<file path="src/rtl/csa_resolve.sv">
//------------------------------------------------------------------------------
// Module      : csa_resolve
// Description : Sequential carry-propagate resolver. It turns a carry-save
//               pair (sum, carry; carry bit i has weight 2^(i+1)) into a
//               plain binary result of WIDTH+2 bits. It resolves CHUNK bits
//               per cycle, so a full-width adder is never needed.
//               Optional macro CSA_RESOLVE_THRU_EN: in DONE, in_ready follows
//               out_ready. A new pair can then be accepted in the same cycle
//               the result is taken, which skips IDLE.
// Revision    : 1.0 - initial release
//------------------------------------------------------------------------------
`default_nettype none

module csa_resolve #(
  parameter int WIDTH = 32,
  parameter int CHUNK = 8
) (
  input  logic             clk,
  input  logic             rst,
  input  logic             in_valid,
  output logic             in_ready,
  input  logic [WIDTH-1:0] in_sum,
  input  logic [WIDTH-1:0] in_carry,
  output logic             out_valid,
  input  logic             out_ready,
  output logic [WIDTH+1:0] res
);

  localparam int N    = WIDTH / CHUNK;
  localparam int IDXW = (N > 1) ? $clog2(N) : 1;
  localparam int BW   = $clog2(WIDTH + 2);
  localparam logic [IDXW-1:0] LAST_IDX = IDXW'(N - 1);

  localparam logic [1:0] S_IDLE = 2'd0;
  localparam logic [1:0] S_ADD  = 2'd1;
  localparam logic [1:0] S_DONE = 2'd2;

  logic [1:0]       state;
  logic [1:0]       state_nxt;
  logic [WIDTH+1:0] a;
  logic [WIDTH+1:0] b;
  logic [IDXW-1:0]  idx;
  logic             c;
  logic [BW-1:0]    base;
  logic [CHUNK-1:0] a_chunk;
  logic [CHUNK-1:0] b_chunk;
  logic [CHUNK:0]   chunk_sum;
  logic [1:0]       top_sum;
  logic             accept;
  logic             last_chunk;

  assign accept     = in_valid & in_ready;
  assign last_chunk = (idx == LAST_IDX);
  assign base       = BW'(int'(idx) * CHUNK);
  assign a_chunk    = a[base +: CHUNK];
  assign b_chunk    = b[base +: CHUNK];
  assign chunk_sum  = {1'b0, a_chunk} + {1'b0, b_chunk} + {{CHUNK{1'b0}}, c};
  // The top two bits take the carry out of the last chunk in the same cycle.
  // The maximum is 0 + 1 + 1, so two bits cannot overflow.
  assign top_sum    = a[WIDTH+1:WIDTH] + b[WIDTH+1:WIDTH] + {1'b0, chunk_sum[CHUNK]};

  // State register
  always_ff @(posedge clk) begin
    if (rst) begin
      state <= S_IDLE;
    end else begin
      state <= state_nxt;
    end
  end

  // Next-state logic
  always_comb begin
    state_nxt = state;
    case (state)
      S_IDLE: begin
        if (in_valid) state_nxt = S_ADD;
      end
      S_ADD: begin
        if (last_chunk) state_nxt = S_DONE;
      end
      S_DONE: begin
        if (out_ready) begin
`ifdef CSA_RESOLVE_THRU_EN
          state_nxt = in_valid ? S_ADD : S_IDLE;
`else
          state_nxt = S_IDLE;
`endif
        end
      end
      default: state_nxt = S_IDLE;
    endcase
  end

  // Handshake outputs decoded from the current state
  always_comb begin
    out_valid = (state == S_DONE);
`ifdef CSA_RESOLVE_THRU_EN
    in_ready  = (state == S_IDLE) | ((state == S_DONE) & out_ready);
`else
    in_ready  = (state == S_IDLE);
`endif
  end

  // Operand capture and chunk-by-chunk resolution of the result
  always_ff @(posedge clk) begin
    if (rst) begin
      a   <= '0;
      b   <= '0;
      idx <= '0;
      c   <= 1'b0;
      res <= '0;
    end else if (accept) begin
      a   <= {2'b00, in_sum};
      b   <= {1'b0, in_carry, 1'b0};
      idx <= '0;
      c   <= 1'b0;
    end else if (state == S_ADD) begin
      res[base +: CHUNK] <= chunk_sum[CHUNK-1:0];
      c                  <= chunk_sum[CHUNK];
      idx                <= idx + IDXW'(1);
      if (last_chunk) begin
        res[WIDTH+1:WIDTH] <= top_sum;
      end
    end
  end

endmodule

`default_nettype wire

</file>
<file path="config.mk">
export PLATFORM = asap7
export DESIGN_NAME = csa_resolve
export DESIGN_NICKNAME = d
export VERILOG_FILES = /design/src/rtl/csa_resolve.sv
export SDC_FILE = /design/constraint.sdc
export NUM_CORES = 1
export LEC_CHECK = 0
export ABC_AREA = 1
export BUFFER_PORTS_ARGS = -buffer_cell BUFx2_ASAP7_75t_R
export CORE_AREA = 0.5 0.5 14.5 14.7
export CORNER = TC
export DETAILED_ROUTE_END_ITERATION = 8
export DIE_AREA = 0 0 15 15.2
export MAX_ROUTING_LAYER = M5
export PLACE_DENSITY = 0.72
export SKIP_LAST_GASP = 1
export SLEW_MARGIN = 20
export SYNTH_ARGS = -nofsm -noshare
export SYNTH_HDL_FRONTEND = slang
export SYNTH_SLANG_ARGS = --single-unit
</file>
<file path="constraint.sdc">
# times in ps, capacitances in fF
create_clock -name clk -period 397 [get_ports clk]
set_input_delay 79.4 -clock clk [delete_from_list [all_inputs] [get_ports clk]]
set_output_delay 79.4 -clock clk [all_outputs]
set_load 2 [all_outputs]
</file>
# --- Word-level counts from Yosys, hierarchy flattened ---
# Cells that the tools add are included.
classes:
  n_addsub: 5
  n_eq_ne: 6
  shift: 4
  muxes: 6
  bitwise_logic: 2
  reduce_logical: 4
op_table:
  columns: ["op", "count"]
  rows:
  - ["34-bit by 6-bit indexed part select with 8-bit output", 2]
  - ["34-bit bitwise mux", 1]
  - ["8-bit by 8-bit variable shift with 34-bit output (first input constant)", 1]
  - ["8-bit by 8-bit indexed part select with 34-bit output", 1]
  - ["8-bit by 8-bit adder with 9-bit output", 1]
  - ["9-bit by 1-bit adder with 9-bit output", 1]
  - ["2-bit two-way mux", 4]
  - ["5-bit negation with 8-bit output", 1]
  - ["2-bit case mux with 3 select lines", 1]
  - ["2-bit == test (second input constant)", 2]
  - ["2-bit != test (second input constant)", 2]
  - ["3-bit AND reduction", 1]
  - ["1-bit by 1-bit adder with 2-bit output", 1]
  - ["2-bit by 1-bit adder with 2-bit output (second input constant)", 1]
  - ["2-bit by 1-bit == test with 1-bit output (second input constant)", 1]
  - ["2-bit logical NOT", 1]
  - ["2-bit by 1-bit != test with 1-bit output (second input constant)", 1]
  - ["2-bit AND reduction", 1]
  - ["2-bit OR reduction", 1]
  - ["1-bit bitwise AND", 1]
  - ["1-bit inverter", 1]
word_totals:
  reg_bits: 103
  input_bits: 68
  out_inout_bits: 36
  wordCells: 33

# --- Longest topological paths before layout ---
# Gate-level depths: netlist (run 1).
depth:
  depth_word: 6
  mapped_depth: 16
  ltp_nobuf: 15

# --- Least setup slack after synthesis (run 1) ---
# No wires, ideal clock.
synth_path:
  kind: "reg2reg"
  startpoint: "register idx[0]"
  endpoint: "register res[31]"
  setup_ps: 21.0
  arrival_time_ps: 392.8
  t_required_ps: 376.0
  path_slack_ps: -16.7
  path_stages_with_launch: 14
  n_path_buf: 1
  period_less_slack_ps: 413.7
  path_cell_list: "DFFHQNx1 > BUFx12f > AND2x2 > AO22x1 > AOI221x1 > FAx1 > FAx1 > INVx1 > FAx1 > AOI21x1 > OAI21x1 > OAI21x1 > XOR2x2 > AOI21x1"
synth_via:
  elab_chain_len: 5
  word_cells_on_any_way: 8
  classes_between: "add/sub (3); shift (4); mux (1)"
synth_rtl:
  columns: ["element", "line_no", "text"]
  rows:
  - ["start, declared", "42", "logic [IDXW-1:0] idx;"]
  - ["start signal, assigned", "120", "idx <= idx + IDXW'(1);"]
  - ["34-bit by 6-bit indexed part select with 8-bit output (on tied branches)", "55, 56", null]
  - ["8-bit by 8-bit adder with 9-bit output", "57", "assign chunk_sum = {1'b0, a_chunk} + {1'b0, b_chunk} + {{CHUNK{1'b0}}, c};"]
  - ["9-bit by 1-bit adder with 9-bit output", "57", null]
  - ["8-bit by 8-bit indexed part select with 34-bit output", "118", "res[base +: CHUNK] <= chunk_sum[CHUNK-1:0];"]
  - ["34-bit bitwise mux (*)", "118", null]
  - ["end signal, assigned by index", "118", null]
  - ["end signal, assigned by index", "122", "res[WIDTH+1:WIDTH] <= top_sum;"]
  - ["end, declared", "26", "output logic [WIDTH+1:0] res"]
# Every way passes the cells marked *; elsewhere a longest branch is shown, timed or not.
# A chain may end at the register's enable or synchronous reset.

# --- Worst setup path after layout (run 1) ---
layout_path:
  startpoint: "register idx[0]"
  endpoint: "register res[30]"
# Same word-level chain as after synthesis.

==> results summary, run 1 <==
The detailed router's first-iteration violation count is 96. The number of nets at the end of the flow is 765. In this run the horizontal extent of the chip is ~15 um. The residual DRC count is 0.

The highest metal layer used by the detailed router is M5. After detailed placement, the design holds a cell count of around 800. The relative area change from synthesis to final layout came out at 16.2%. Of the cells placed in the final design, the portion with a size suffix greater than 1 is between 40% and 50%. The clock skew after layout came out at just over 5 ps. The critical path's most frequent cell is OAI21x1. The final setup violation count came out at 9. Summed over all nets, wire length on M3 after detailed routing comes to approximately 630 um.

The sequential area share after synthesis is 39.4%. The global-route usage over all layers is under 10%. After floorplanning, the core was divided into 52 placement rows. The flow ran to the end, but the final reports show violations.

The total clock sinks came out at slightly above 100. The root buffer cell chosen for the clock tree is BUFx4. The worst setup path is launched from a flop.

The maximum fanout encountered on the critical timing path came out at 5. The antenna diode instance count came out at 0. The final worst-path setup slack came out at -7.69 ps. The largest voltage drop on the vdd net came out at around 2400 uV. The number of different library cells used by synthesis comes to 27. The fmax came out at roughly 2500 MHz. The global placer's final weighted congestion is between 0.5 and 0.6. Data on the critical path is required at its endpoint by 450 ps. For this run, the slowest stage of the critical path takes slightly above 70 ps. The residual antenna-violating net count after detailed routing is 0. The first TritonRoute pass finished after 4 iterations. The number of I/O pins came out at 104. The kind of cell adding the most delay to the critical path is compound AO/OA/AOI/OAI gates. The worst path arrival time came out at 458 ps.

The number of max-capacitance violations reported is 0. The total of buffers placed on input and output ports came out at between 100 and 150. The vertical die dimension came out at about 15 um. TritonCTS built the clock tree. The fraction of the core area covered by cells at the end of the flow is about 45%. After synthesis, the cell types taking the most area are DFFHQNx1 (39%), OA21x2 (15%), AOI21x1 (11%).

The critical path goes through BUFx6f -> NOR2x2 -> AO22x2 -> AOI221x1 -> FAx1 -> FAx1 -> INVx1 -> BUFx3 -> OAI21x1 -> NAND2x1 -> OAI21x1 -> OAI21x1 -> XOR2x2 -> AOI21x1. Counting the fill cells in the layout gives about 1,000. The actual transition at the worst max-transition pin came out at 161 ps. The worst setup path is of the reg -> reg kind. The class of the most critical hold timing path is in -> reg. The global-route wire length before repair is between 2 and 2.5 mm. On the critical path, the stage with the largest delay is an instance of DFFHQNx2.

The number of global-route vias before repair was 4,633. For this design the static power due to leakage is 80.0 nW. The area of the mapped netlist came out at between 70 and 80 um^2. At the later pin of the worst-skew pair, clock insertion delay measures about 70 ps. The largest area contributor in the netlist is DFFHQNx1. The total buffers and inverters traversed by the critical path is 3. In the synthesized netlist, the number of instances is 589. The fraction of registers with async set or reset after synthesis came out at 0%. The total count of hold-check failures in the final report was 0. The post-place instance area is between 80 and 90 um^2. The final reports fail on negative setup slack. Clock-pin slew was measured on the worst setup and hold paths at approximately 32 ps.

The net count of the mapped netlist is 660. The post-route non-filler standard cell count is about 800. Setup repair after global routing could not meet its margin everywhere. The area of the placeable core is approximately 200 um^2. The number of warnings printed during yosys synthesis came out at 1. The clock tree synthesis step divided the H-tree into 3 levels. After legalization and detailed placement, the total HPWL measured a little over 1 mm. In this run the biggest area consumer among cell types represents between 30% and 40% of the synthesized area. The total CTS buffers came out at 9.

The synthesized area per cell came out at between 0.1 and 0.15 um^2. For this design the ratio of total power to cell area is about 7900 nW/um^2. The detailed-route via count came out at roughly 5,100. The headroom to the max-slew limit is between 40% and 50%. The capturing element type of the critical path is a flop.

The final critical delay including setup and external delays is a little over 400 ps. The largest net degree at the start of global routing came out at 66. The post-detailed-routing wire length is approximately 1.4 mm. In the synthesized netlist the dominant register cell turns out to be DFFHQNx1. The final instance area came out at 88.7 um^2.

The amount of wire on M4 after detailed routing came out at ~97 um. The count of state elements after synthesis is approximately 100. In the final routing, the length of wire on M2 measures 606 um. The number of max-slew violations in the final report is 0.

The global-route congestion overflow total is 0. Counting along the longest clock path gives a buffer depth of 2. The average wire per standard cell came out at ~1.7 um.

The initial standard-cell utilization of the core is roughly two fifths. Using the TritonRoute via totals, the vias-per-cell ratio works out to about 6.3. The share of the clock period used by the worst path after layout is 102%.

The area of the die is 228 um^2.
-- worst paths after layout --
kind	endpoint	cells past startpoint	slack, ps	from
min	b[29]$_SDFFE_PP0P_	2	29	in_carry[28]
min reg2reg	res[33]$_SDFFE_PP0P_	2	66	res[33]$_SDFFE_PP0P_
max reg2reg	res[30]$_SDFFE_PP0P_	14	-8	idx[0]$_SDFFE_PP0P_
max	res[30]$_SDFFE_PP0P_	14	-8	idx[0]$_SDFFE_PP0P_
-- routing by layer --
metal,vias up,GRT usage (%)
M3,253,14.1
M5,0,2.48
M2,2638,18.8
M7,-,-
M1,2125,-
M4,55,2.20
M6,0,-
-- cell families (layout without fill, tap and decap cells) --
logic type / after synthesis / after routing / share of synthesized area [%]
DFF: 103 / 103 / 39.4
adders and majority gates: 3 / 3 / 0.802
and+or+nand+nor: 107 / 107 / 13.1
AOI/OAI and AO/OA: 251 / 251 / 35.5
buffers and inverters: 116 / 226 / 9.34
xor gates and xnor gates: 9 / 9 / 1.89
-- cell type report --
class | count | area, um^2 | area share [%]
clock inverters | 4 | 0.569 | 0.641
flip-flops and latches | 103 | 30.0 | 33.9
well taps | 104 | 3.03 | 3.42
multi-input cells | 370 | 39.4 | 44.4
repair buffers | 127 | 10.0 | 11.3
inverters | 83 | 3.83 | 4.32
clock buffers | 12 | 1.76 | 1.99
-- through the flow --
stage                     hold WS, ps  worst slack [ps]  TNS, ps  total power [mW]
after floorplan                  64.4             -8.08    -31.9             0.491
after global placement           66.3             -14.6     -139             0.517
after detailed placement         66.3             -18.3     -215             0.518
after CTS                        26.4             -5.82    -44.9             0.707
after global routing             22.4             -24.8     -319             0.724
final                            29.1             -7.69    -60.1             0.705
-- synthesized netlist by cell type (4+ instances only) --
| cell type | instances |
|---|---|
| INVx1 | 78 |
| AOI21x1 | 74 |
| NAND2x2 | 11 |
| BUFx6f | 4 |
| NOR2x1 | 58 |
| AO21x1 | 26 |
| OAI21x1 | 31 |
| AND3x1 | 6 |
| DFFHQNx1 | 103 |
| BUFx2 | 23 |
| NAND2x1 | 22 |
| AND2x2 | 8 |
| OA21x2 | 113 |
| XOR2x2 | 8 |
-- timing repair --
| action | 4_1_cts | 5_1_grt |
|---|---|---|
| hold buffers | 0 | 0 |
| setup buffers | 5 | 1 |
| resized for setup | 2 | 1 |
| pin swaps | 4 | 2 |
| setup endpoints to repair | 19 | 19 |
-- layout by cell type (no fill, tap or decap) --
| cell | count |
|---|---|
| AND2x2 | 7 |
| AND2x4 | 1 |
| AND3x1 | 6 |
| AO21x1 | 26 |
| AO221x1 | 2 |
| AO22x1 | 2 |
| AO22x2 | 1 |
| AOI21x1 | 74 |
| AOI221x1 | 1 |
| AOI22x1 | 1 |
| BUFx10 | 2 |
| BUFx2 | 103 |
| BUFx24 | 1 |
| BUFx3 | 17 |
| BUFx4 | 9 |
| BUFx6f | 7 |
| CKINVDCx5p33 | 1 |
| DFFHQNx1 | 102 |
| DFFHQNx2 | 1 |
| FAx1 | 3 |
| INVx1 | 77 |
| INVx2 | 3 |
| INVx3 | 4 |
| INVx5 | 1 |
| INVx8 | 1 |
| NAND2x1 | 22 |
| NAND2x2 | 11 |
| NOR2x1 | 55 |
| NOR2x2 | 3 |
| OA21x2 | 113 |
| OAI21x1 | 31 |
| OR2x2 | 2 |
| XNOR2x2 | 1 |
| XOR2x2 | 8 |
-- sequential cells by signal, summed over array words and instances (netlist names) --
| register | flops |
|---|---|
| res | 34 |
| a | 32 |
| b | 32 |
| idx | 2 |
| state | 2 |
| c | 1 |
-- where the power goes --
part,leakage [nW],internal [mW],switching [mW]
clock network,2.83,0.0927,0.107
registers,23.2,0.331,0.0140
logic,54.1,0.0736,0.0867
total,80.0,0.497,0.207
Note: power is estimated with default switching activity, not from simulation.
==> run 2, diff against run 1 <==
--- a/config.mk
+++ b/config.mk
@@ -5,7 +5,6 @@
 export SDC_FILE = /design/constraint.sdc
 export NUM_CORES = 1
 export LEC_CHECK = 0
-export ABC_AREA = 1
 export BUFFER_PORTS_ARGS = -buffer_cell BUFx2_ASAP7_75t_R
 export CORE_AREA = 0.5 0.5 14.5 14.7
 export CORNER = TC
@@ -13,6 +12,7 @@
 export DIE_AREA = 0 0 15 15.2
 export MAX_ROUTING_LAYER = M5
 export PLACE_DENSITY = 0.72
+export SETUP_SLACK_MARGIN = 15.0
 export SKIP_LAST_GASP = 1
 export SLEW_MARGIN = 20
 export SYNTH_ARGS = -nofsm -noshare
==> run 2 against run 1 <==
- the run still ends with negative setup slack unresolved
- die area is the same
- wire length grew 16%
- power shrank 2.3%
- register-to-register slack lost 56 ps
- combinational power grew 10%
- synthesized cell count grew 0.17%
- sequential cell count is the same
- fmax shrank 12%
- clock skew shrank 0.18 ps
- final cell count grew 1.2%
- area after synthesis grew 1.1%
- core utilization grew 0.48 points
- critical endpoint is now res[23]$_SDFFE_PP0P_
==> results summary, run 2 <==
Top flop regs: res (34), a (32), b (32) (unchanged). The top register by number of flip-flops is res (unchanged). The setup TNS came out at -580 ps (was -60.1 ps).

The complex-gate fraction of the synthesized area came out at 32.0% (was 35.5%). RSZ-0062 raised after global routing: true (unchanged). The antenna diode instance count was 0 (unchanged). The global placer's final weighted congestion came out at 0.628 (was 0.575). The worst reg-to-reg setup slack is -64 ps (was -8 ps). The final instance area is 89.6 um^2 (was 88.7 um^2). Top cells by count, synth: OA211x2 (115), DFFHQNx1 (103), NAND2x1 (84) (was OA21x2 (113), DFFHQNx1 (103), INVx1 (78)).

The count of state elements after synthesis came out at 103 (unchanged). The share of the clock period used by the worst path after layout is 116% (was 102%). The fraction of registers with async set or reset after synthesis is 0% (unchanged). The number of I/O pins was 104 (unchanged). The library cell with the highest instance count after synthesis is OA211x2 (was OA21x2). The fraction of the core area covered by cells at the end of the flow came out at 45.8% (was 45.3%). The power per unit of standard cell area came out at 7680 nW/um^2 (was 7950 nW/um^2). The leakage power came out at 81.2 nW (was 80.0 nW). The adder-cell area share of the yosys netlist came to 1.32% (was 0.802%).

The CTS tree is done (unchanged). The post-place instance area came to 87.5 um^2 (was 85.7 um^2). The share of final-layout standard cells stronger than drive strength 1 came to 48.1% (was 42.5%). The final critical delay including setup and external delays came out at 461 ps (was 405 ps).

The average wire per standard cell is 1.96 um (was 1.71 um). The total clock sinks is 103 (unchanged). The total count of hold-check failures in the final report came out at 0 (unchanged). The number of nets at the end of the flow came out at 775 (was 765). The maximum level of the CTS H-tree is 3 (unchanged). The launching point of the worst reg2reg path was idx[0]$_SDFFE_PP0P_ (unchanged). The class of the most critical hold timing path is in -> reg (unchanged). The clock slew seen by the registers of the worst setup and hold paths is 29 ps (was 32 ps). The post-detailed-placement half-perimeter wirelength is 1.24 mm (was 1.03 mm).

The startpoint of the worst hold path is out_ready (was in_carry[28]). The actual transition at the worst max-transition pin was 141 ps (was 161 ps). The dominant combinational cell family by area after synthesis was compound AO/OA/AOI/OAI gates (unchanged). The number of search-and-repair iterations in the first detailed-routing pass came to 4 (unchanged). The global-route usage over all layers came out at 11.1% (was 9.95%). The initial standard-cell utilization of the core came out at 39.4% (was 39.0%). The vertical die dimension is 15.2 um (unchanged). The total of buffers placed on input and output ports came out at 103 (unchanged). The fill cell total of the finished layout came out at 976 (was 1,022). The maximum fanout encountered on the critical timing path is 5 (unchanged). The post-detailed-routing wire length is 1.60 mm (was 1.37 mm).

The residual DRC count is 0 (unchanged). The largest voltage drop on the vdd net came out at 2270 uV (was 2440 uV). The via density per instance came out at 7.07 (was 6.32). The nature of the critical path startpoint is a flop (unchanged). The number of cell instances on the worst register-to-register path came out at 15 (was 14). The net count of the mapped netlist came to 661 (was 660).

The sequential area share after synthesis came out at 38.9% (was 39.4%). Cell types with the largest area share after synthesis: DFFHQNx1 (39%), OA211x2 (17%), NAND2x1 (9.5%) (was DFFHQNx1 (39%), OA21x2 (15%), AOI21x1 (11%)). The number of warnings printed during yosys synthesis came out at 1 (unchanged). The unique cell type count in the Yosys netlist came out at 36 (was 27). Most used cells in the layout excluding fill and tap cells: OA211x2 (115), BUFx2 (103), DFFHQNx1 (102) (was OA21x2 (113), BUFx2 (103), DFFHQNx1 (102)). The final setup violation count came out at 19 (was 9). The horizontal extent of the die is 15 um (unchanged). The cell chosen for the clock root was BUFx4 (unchanged). The residual antenna-violating net count after detailed routing came out at 0 (unchanged).

The instance count of the mapped netlist is 590 (was 589). The largest area contributor in the netlist was DFFHQNx1 (unchanged). The largest net degree at the start of global routing came out at 43 (was 66). The number of max-slew violations in the final report was 0 (unchanged).

The number of global-route vias before repair is 5,281 (was 4,633). The dominant synthesized flop cell is DFFHQNx1 (unchanged). The synthesized area per cell is 0.131 um^2 (was 0.130 um^2). The worst path arrival time came out at 526 ps (was 458 ps). The global-route congestion overflow total is 0 (unchanged). The largest buffer count on any clock path came out at 2 (unchanged).

The area of the placeable core is 196 um^2 (unchanged). The simple logic cell fraction of the synthesized area is 16.9% (was 13.1%). The detailed router's first-iteration violation count was 189 (was 96). The leading cell type in the layout, fill and taps excluded was OA211x2 (was OA21x2). The detailed-route via count came out at 5,747 (was 5,071). The worst slack at placement is -76.3 ps (was -18.3 ps). Result of the run: finished, violations left (unchanged). The sink of the worst hold path is state[1]$_SDFFE_PP0P_ (was b[29]$_SDFFE_PP0P_). The area of the mapped netlist is 77.1 um^2 (was 76.3 um^2). The insertion delay to the later sink of the worst-skew pair came out at 67 ps (was 68 ps). The relative area change from synthesis to final layout came out at 16.2% (about the same). The endpoint of the lowest-slack register-to-register path was res[23]$_SDFFE_PP0P_ (was res[30]$_SDFFE_PP0P_). The clock skew after layout came out at 5.01 ps (was 5.19 ps). The headroom to the max-slew limit is 55.9% (was 49.7%).

Failing checks: negative setup slack (unchanged). The total number of placement rows came out at 52 (unchanged). The capturing element type of the critical path is a flop (unchanged). The fmax was 2170 MHz (was 2470 MHz). The startpoint-to-endpoint class of the critical path was reg -> reg (unchanged). The area of the die came out at 228 um^2 (unchanged). The area fraction of the dominant cell type after synthesis is 38.9% (was 39.4%). The cell count of the worst hold path came to 3 (was 2). The final worst-path setup slack came out at -63.9 ps (was -7.69 ps). The number of flip-flops under the largest register name is 34 (unchanged). The total CTS buffers is 9 (unchanged).

The critical path startpoint is idx[0]$_SDFFE_PP0P_ (unchanged). The required time reported for the critical path endpoint is 462 ps (was 450 ps). The number of max-capacitance violations reported was 0 (unchanged). The number of hold-repair buffers added at the cts stage is 0 (unchanged). The xor and xnor fraction of the mapped netlist area came out at 1.46% (was 1.89%).

The global-route wire length before repair is 2.52 mm (was 2.22 mm).
[run 2: cell families after synthesis]
family | after synthesis
fa+ha+maj | 6
xor+xnor | 7
simple gates | 146
buf+inv | 116
compound gates | 212
flops | 103
[run 2: metrics by stage]
step           total power [mW]  cells  hold slack [ps]
4_1_cts                   0.689    813             32.8
5_1_grt                   0.707    813             32.2
3_3_place_gp              0.531    793             75.2
2_1_floorplan             0.498    590             71.8
3_5_place_dp              0.532    793             75.7
6_report                  0.688    813             35.1
[run 2: layer usage]
layer  wire [um]  global-route usage [%]
M3           782                    17.2
M4           118                    2.20
M2           657                    20.4
M5            37                    1.86
M7             0                       -
M6             0                       -
[run 2: how the worst max path moves through the flow]
stage                                      end  slack, ps  cells after the start
after floorplan           res[15]$_SDFFE_PP0P_       -103                     17
final                     res[23]$_SDFFE_PP0P_        -64                     15
after global routing      res[15]$_SDFFE_PP0P_        -76                     15
after global placement    res[15]$_SDFFE_PP0P_        -70                     13
after CTS                 res[15]$_SDFFE_PP0P_        -63                     15
after detailed placement  res[15]$_SDFFE_PP0P_        -76                     13
[run 2: critical path, cell delays in order, from the launching register on]
cell and delay, ps:
DFFHQNx2 64, BUFx6f 22, NAND2x1 8, OA211x2 34, INVx1 9, OA21x2 23
FAx1 22, FAx1 28, INVx1 22, FAx1 24, INVx1 19, OA21x2 21
OR4x1 39, OA211x2 45, OR4x1 40, OA211x2 36
[run 2: layout make-up]
| cell class | instances | area (um^2) | area share (%) |
|---|---|---|---|
| multi-input combinational | 371 | 39.8 | 44.5 |
| tap | 104 | 3.03 | 3.38 |
| clock inverter | 3 | 0.292 | 0.325 |
| clock buffer | 13 | 1.39 | 1.55 |
| timing repair buffer | 151 | 12.0 | 13.4 |
| sequential | 103 | 30.0 | 33.5 |
| inverter | 68 | 3.00 | 3.35 |
[run 2: power breakdown]
part	leakage [nW]	switching, mW	internal [mW]
registers	23.2	0.0149	0.331
clock network	1.98	0.103	0.0638
logic	56.1	0.0856	0.0900
total	81.2	0.203	0.485
[run 2: timing repair]
action,CTS,global route
setup endpoints to repair,23,23
setup buffers,5,2
resized for setup,4,0
pin swaps,10,5
cloned,0,0
==> run 3, diff against run 2 <==
--- a/config.mk
+++ b/config.mk
@@ -11,8 +11,8 @@
 export DETAILED_ROUTE_END_ITERATION = 8
 export DIE_AREA = 0 0 15 15.2
 export MAX_ROUTING_LAYER = M5
-export PLACE_DENSITY = 0.72
-export SETUP_SLACK_MARGIN = 15.0
+export PLACE_DENSITY = 0.7
+export SETUP_SLACK_MARGIN = 2.0
 export SKIP_LAST_GASP = 1
 export SLEW_MARGIN = 20
 export SYNTH_ARGS = -nofsm -noshare
==> constraint.sdc (replaced) <==
# times in ps, capacitances in fF
create_clock -name clk -period 566 [get_ports clk]
set_input_delay 113.2 -clock clk [delete_from_list [all_inputs] [get_ports clk]]
set_output_delay 113.2 -clock clk [all_outputs]
set_load 2 [all_outputs]
==> run 3 against run 2 <==
- the flow now finishes without violations
- sequential power decreased by 30%
- clock skew decreased by 0.21 ps
- core utilization decreased by 1.9 points
- global-route usage increased by 0.083 points
- register-to-register slack improved by 130 ps
- power decreased by 32%
- final area decreased by 4.2%
- worst hold slack improved by 33 ps
- sequential cell count unchanged
- first-iteration DRC count decreased by 19%
- clock power decreased by 33%
- critical path type unchanged
- largest cell class unchanged
- highest routed layer unchanged
==> results summary, run 3 (synthesized netlist as in run 2, its figures left out) <==
The number of I/O pins came out at 104 (unchanged). The capturing element type of the critical path was a flop (unchanged). The final hold slack is 68.1 ps (was 35.1 ps). Top flop regs: res (34), a (32), b (32) (unchanged). The relative area change from synthesis to final layout came out at 11.3% (was 16.2%). The fraction of the core area covered by cells at the end of the flow came out at 43.9% (was 45.8%). The via density per instance is 7.08 (was 7.07). The largest voltage drop on the vdd net was 1570 uV (was 2270 uV). The clock slew seen by the registers of the worst setup and hold paths is 29 ps (about the same). The startpoint of the worst hold path is out_ready (unchanged). The insertion delay to the later sink of the worst-skew pair came out at 67 ps (about the same).

The area of the placeable core came out at 196 um^2 (unchanged). The average wire per standard cell is 2.05 um (was 1.96 um). The initial standard-cell utilization of the core came out at 39.4% (unchanged). The total number of placement rows came to 52 (unchanged). The maximum fanout encountered on the critical timing path came out at 15 (was 5). The required time reported for the critical path endpoint came out at 630 ps (was 462 ps).

RSZ-0062 raised after global routing: false (was true). The final critical delay including setup and external delays came out at 504 ps (was 461 ps). The number of search-and-repair iterations in the first detailed-routing pass came out at 4 (unchanged). The startpoint-to-endpoint class of the critical path is reg -> reg (unchanged).

The worst slack at placement came out at 71.8 ps (was -76.3 ps). The maximum level of the CTS H-tree was 3 (unchanged). The slowest library cell on the worst path is DFFHQNx1 (was DFFHQNx2).

The number of hold-repair buffers added at the cts stage is 0 (unchanged). The top register by number of flip-flops is res (unchanged). The number of max-slew violations in the final report came out at 0 (unchanged). The actual transition at the worst max-transition pin was 195 ps (was 141 ps). The post-place instance area came to 84.3 um^2 (was 87.5 um^2).

The antenna diode instance count came to 0 (unchanged). The largest buffer count on any clock path is 2 (unchanged). The final instance area came out at 85.8 um^2 (was 89.6 um^2). The horizontal extent of the die came out at 15 um (unchanged). The power per unit of standard cell area is 5480 nW/um^2 (was 7680 nW/um^2). The vertical die dimension came out at 15.2 um (unchanged). The number of flip-flops under the largest register name came out at 34 (unchanged). The launching point of the worst reg2reg path is idx[1]$_SDFFE_PP0P_ (was idx[0]$_SDFFE_PP0P_).

The global-route usage over all layers is 11.2% (was 11.1%). The setup TNS came out at 0 ps (was -580 ps). The global placer's final weighted congestion is 0.609 (was 0.628). The number of nets at the end of the flow came to 736 (was 775). The residual antenna-violating net count after detailed routing came out at 0 (unchanged). The CTS tree was done (unchanged).

The worst reg-to-reg setup slack came out at 62 ps (was -64 ps). The share of final-layout standard cells stronger than drive strength 1 is 44.9% (was 48.1%). The leakage power came out at 74.5 nW (was 81.2 nW). The largest net degree at the start of global routing came out at 80 (was 43).

Most used cells in the layout excluding fill and tap cells: OA211x2 (115), BUFx2 (104), DFFHQNx1 (102) (was OA211x2 (115), BUFx2 (103), DFFHQNx1 (102)). The share of the clock period used by the worst path after layout came out at 89.0% (was 116%). The endpoint of the lowest-slack register-to-register path is res[31]$_SDFFE_PP0P_ (was res[23]$_SDFFE_PP0P_).

The final worst-path setup slack came out at 62.0 ps (was -63.9 ps). The register area is 30.0 um^2 (unchanged). The cell chosen for the clock root is BUFx4 (unchanged). The class of the most critical hold timing path is in -> reg (unchanged). The total count of hold-check failures in the final report came to 0 (unchanged). The total clock sinks came to 103 (unchanged).

The total of buffers placed on input and output ports came out at 103 (unchanged). The number of global-route vias before repair came out at 5,098 (was 5,281). The setup fix buffers added after clock tree synthesis was 0 (was 5). The post-detailed-routing wire length came to 1.59 mm (was 1.60 mm).

The area of the die is 228 um^2 (unchanged). The detailed-route via count came to 5,462 (was 5,747). The cell count of the worst hold path is 3 (unchanged). The detailed router's first-iteration violation count came out at 154 (was 189).

The clock skew after layout was 4.80 ps (was 5.01 ps). The number of gates resized after CTS is 0 (was 4). The global-route wire length before repair is 2.50 mm (was 2.52 mm).

The headroom to the max-slew limit is 39.0% (was 55.9%). The total CTS buffers came out at 9 (unchanged). The delay of the slowest cell on the worst path came out at 72 ps (was 64 ps).

The nature of the critical path startpoint is a flop (unchanged). The worst path arrival time came out at 568 ps (was 526 ps). The leading cell type in the layout, fill and taps excluded is OA211x2 (unchanged).

Cell-by-cell listing of the critical path: INVx1 -> OA211x2 -> AO21x1 -> FAx1 -> INVx1 -> FAx1 -> INVx1 -> OA21x2 -> OR4x1 -> OA211x2 -> OR4x1 -> OA211x2 (was BUFx6f -> NAND2x1 -> OA211x2 -> INVx1 -> OA21x2 -> FAx1 -> FAx1 -> INVx1 -> FAx1 -> INVx1 -> OA21x2 -> OR4x1 -> OA211x2 -> OR4x1 -> OA211x2). The fmax is 1980 MHz (was 2170 MHz). The residual DRC count is 0 (unchanged). The post-detailed-placement half-perimeter wirelength is 1.19 mm (was 1.24 mm). The sink of the worst hold path is state[1]$_SDFFE_PP0P_ (unchanged).

The number of max-capacitance violations reported came out at 0 (unchanged). Result of the run: finished clean (was finished, violations left). The global-route congestion overflow total is 0 (unchanged). The fill cell total of the finished layout came to 954 (was 976). The final setup violation count is 0 (was 19).

The number of cell instances on the worst register-to-register path came out at 12 (was 15). The area of the multi-input gates was 39.8 um^2 (unchanged).
==> run 3: cell types whose count changed in the layout (fill, tap and decap cells not counted), sizes merged <==
cell / change
BUF: -40
INV: -1
==> run 3: per-layer routing <==
layer  track usage [%]  routed length (um)
M2                20.3                 661
M3                17.0                 768
M4                2.56                 111
M5                2.22                  43
M6                   -                   0
M7                   -                   0
==> run 3: power by group <==
part | leakage, nW | internal [mW] | switching (mW)
combinational | 49.6 | 0.0573 | 0.0581
clock | 1.82 | 0.0432 | 0.0690
sequential | 23.2 | 0.232 | 0.0109
==> run 3: critical path, delay by kind of cell, from the launching register on <==
family | cells | cell delay [ps]
compound gates | 5 | 195
fa+ha+maj | 2 | 52
buf+inv | 3 | 99
flops | 1 | 72
simple gates | 2 | 79
==> run 3: final cells by class <==
| cell class | instances | share of cell area (%) |
|---|---|---|
| clock buffer | 12 | 1.53 |
| multi-input combinational | 371 | 46.4 |
| tap | 104 | 3.53 |
| inverter | 68 | 3.50 |
| sequential | 103 | 35.0 |
| timing repair buffer | 112 | 9.80 |
| clock inverter | 2 | 0.221 |
==> run 3: metrics by stage <==
step,instances,total power [mW]
after floorplan,590,0.348
after global placement,758,0.366
after detailed placement,758,0.367
after CTS,772,0.472
after global routing,772,0.485
final,772,0.471
==> run 3: how the worst max path moves through the flow <==
stage / start / endpoint / cells past startpoint
floorplan: idx[0]$_SDFFE_PP0P_ / res[31]$_SDFFE_PP0P_ / 17
global placement: idx[1]$_SDFFE_PP0P_ / res[31]$_SDFFE_PP0P_ / 12
detailed placement: idx[1]$_SDFFE_PP0P_ / res[7]$_SDFFE_PP0P_ / 12
CTS: idx[1]$_SDFFE_PP0P_ / res[7]$_SDFFE_PP0P_ / 12
global route: idx[1]$_SDFFE_PP0P_ / res[31]$_SDFFE_PP0P_ / 12
finish: idx[1]$_SDFFE_PP0P_ / res[31]$_SDFFE_PP0P_ / 12
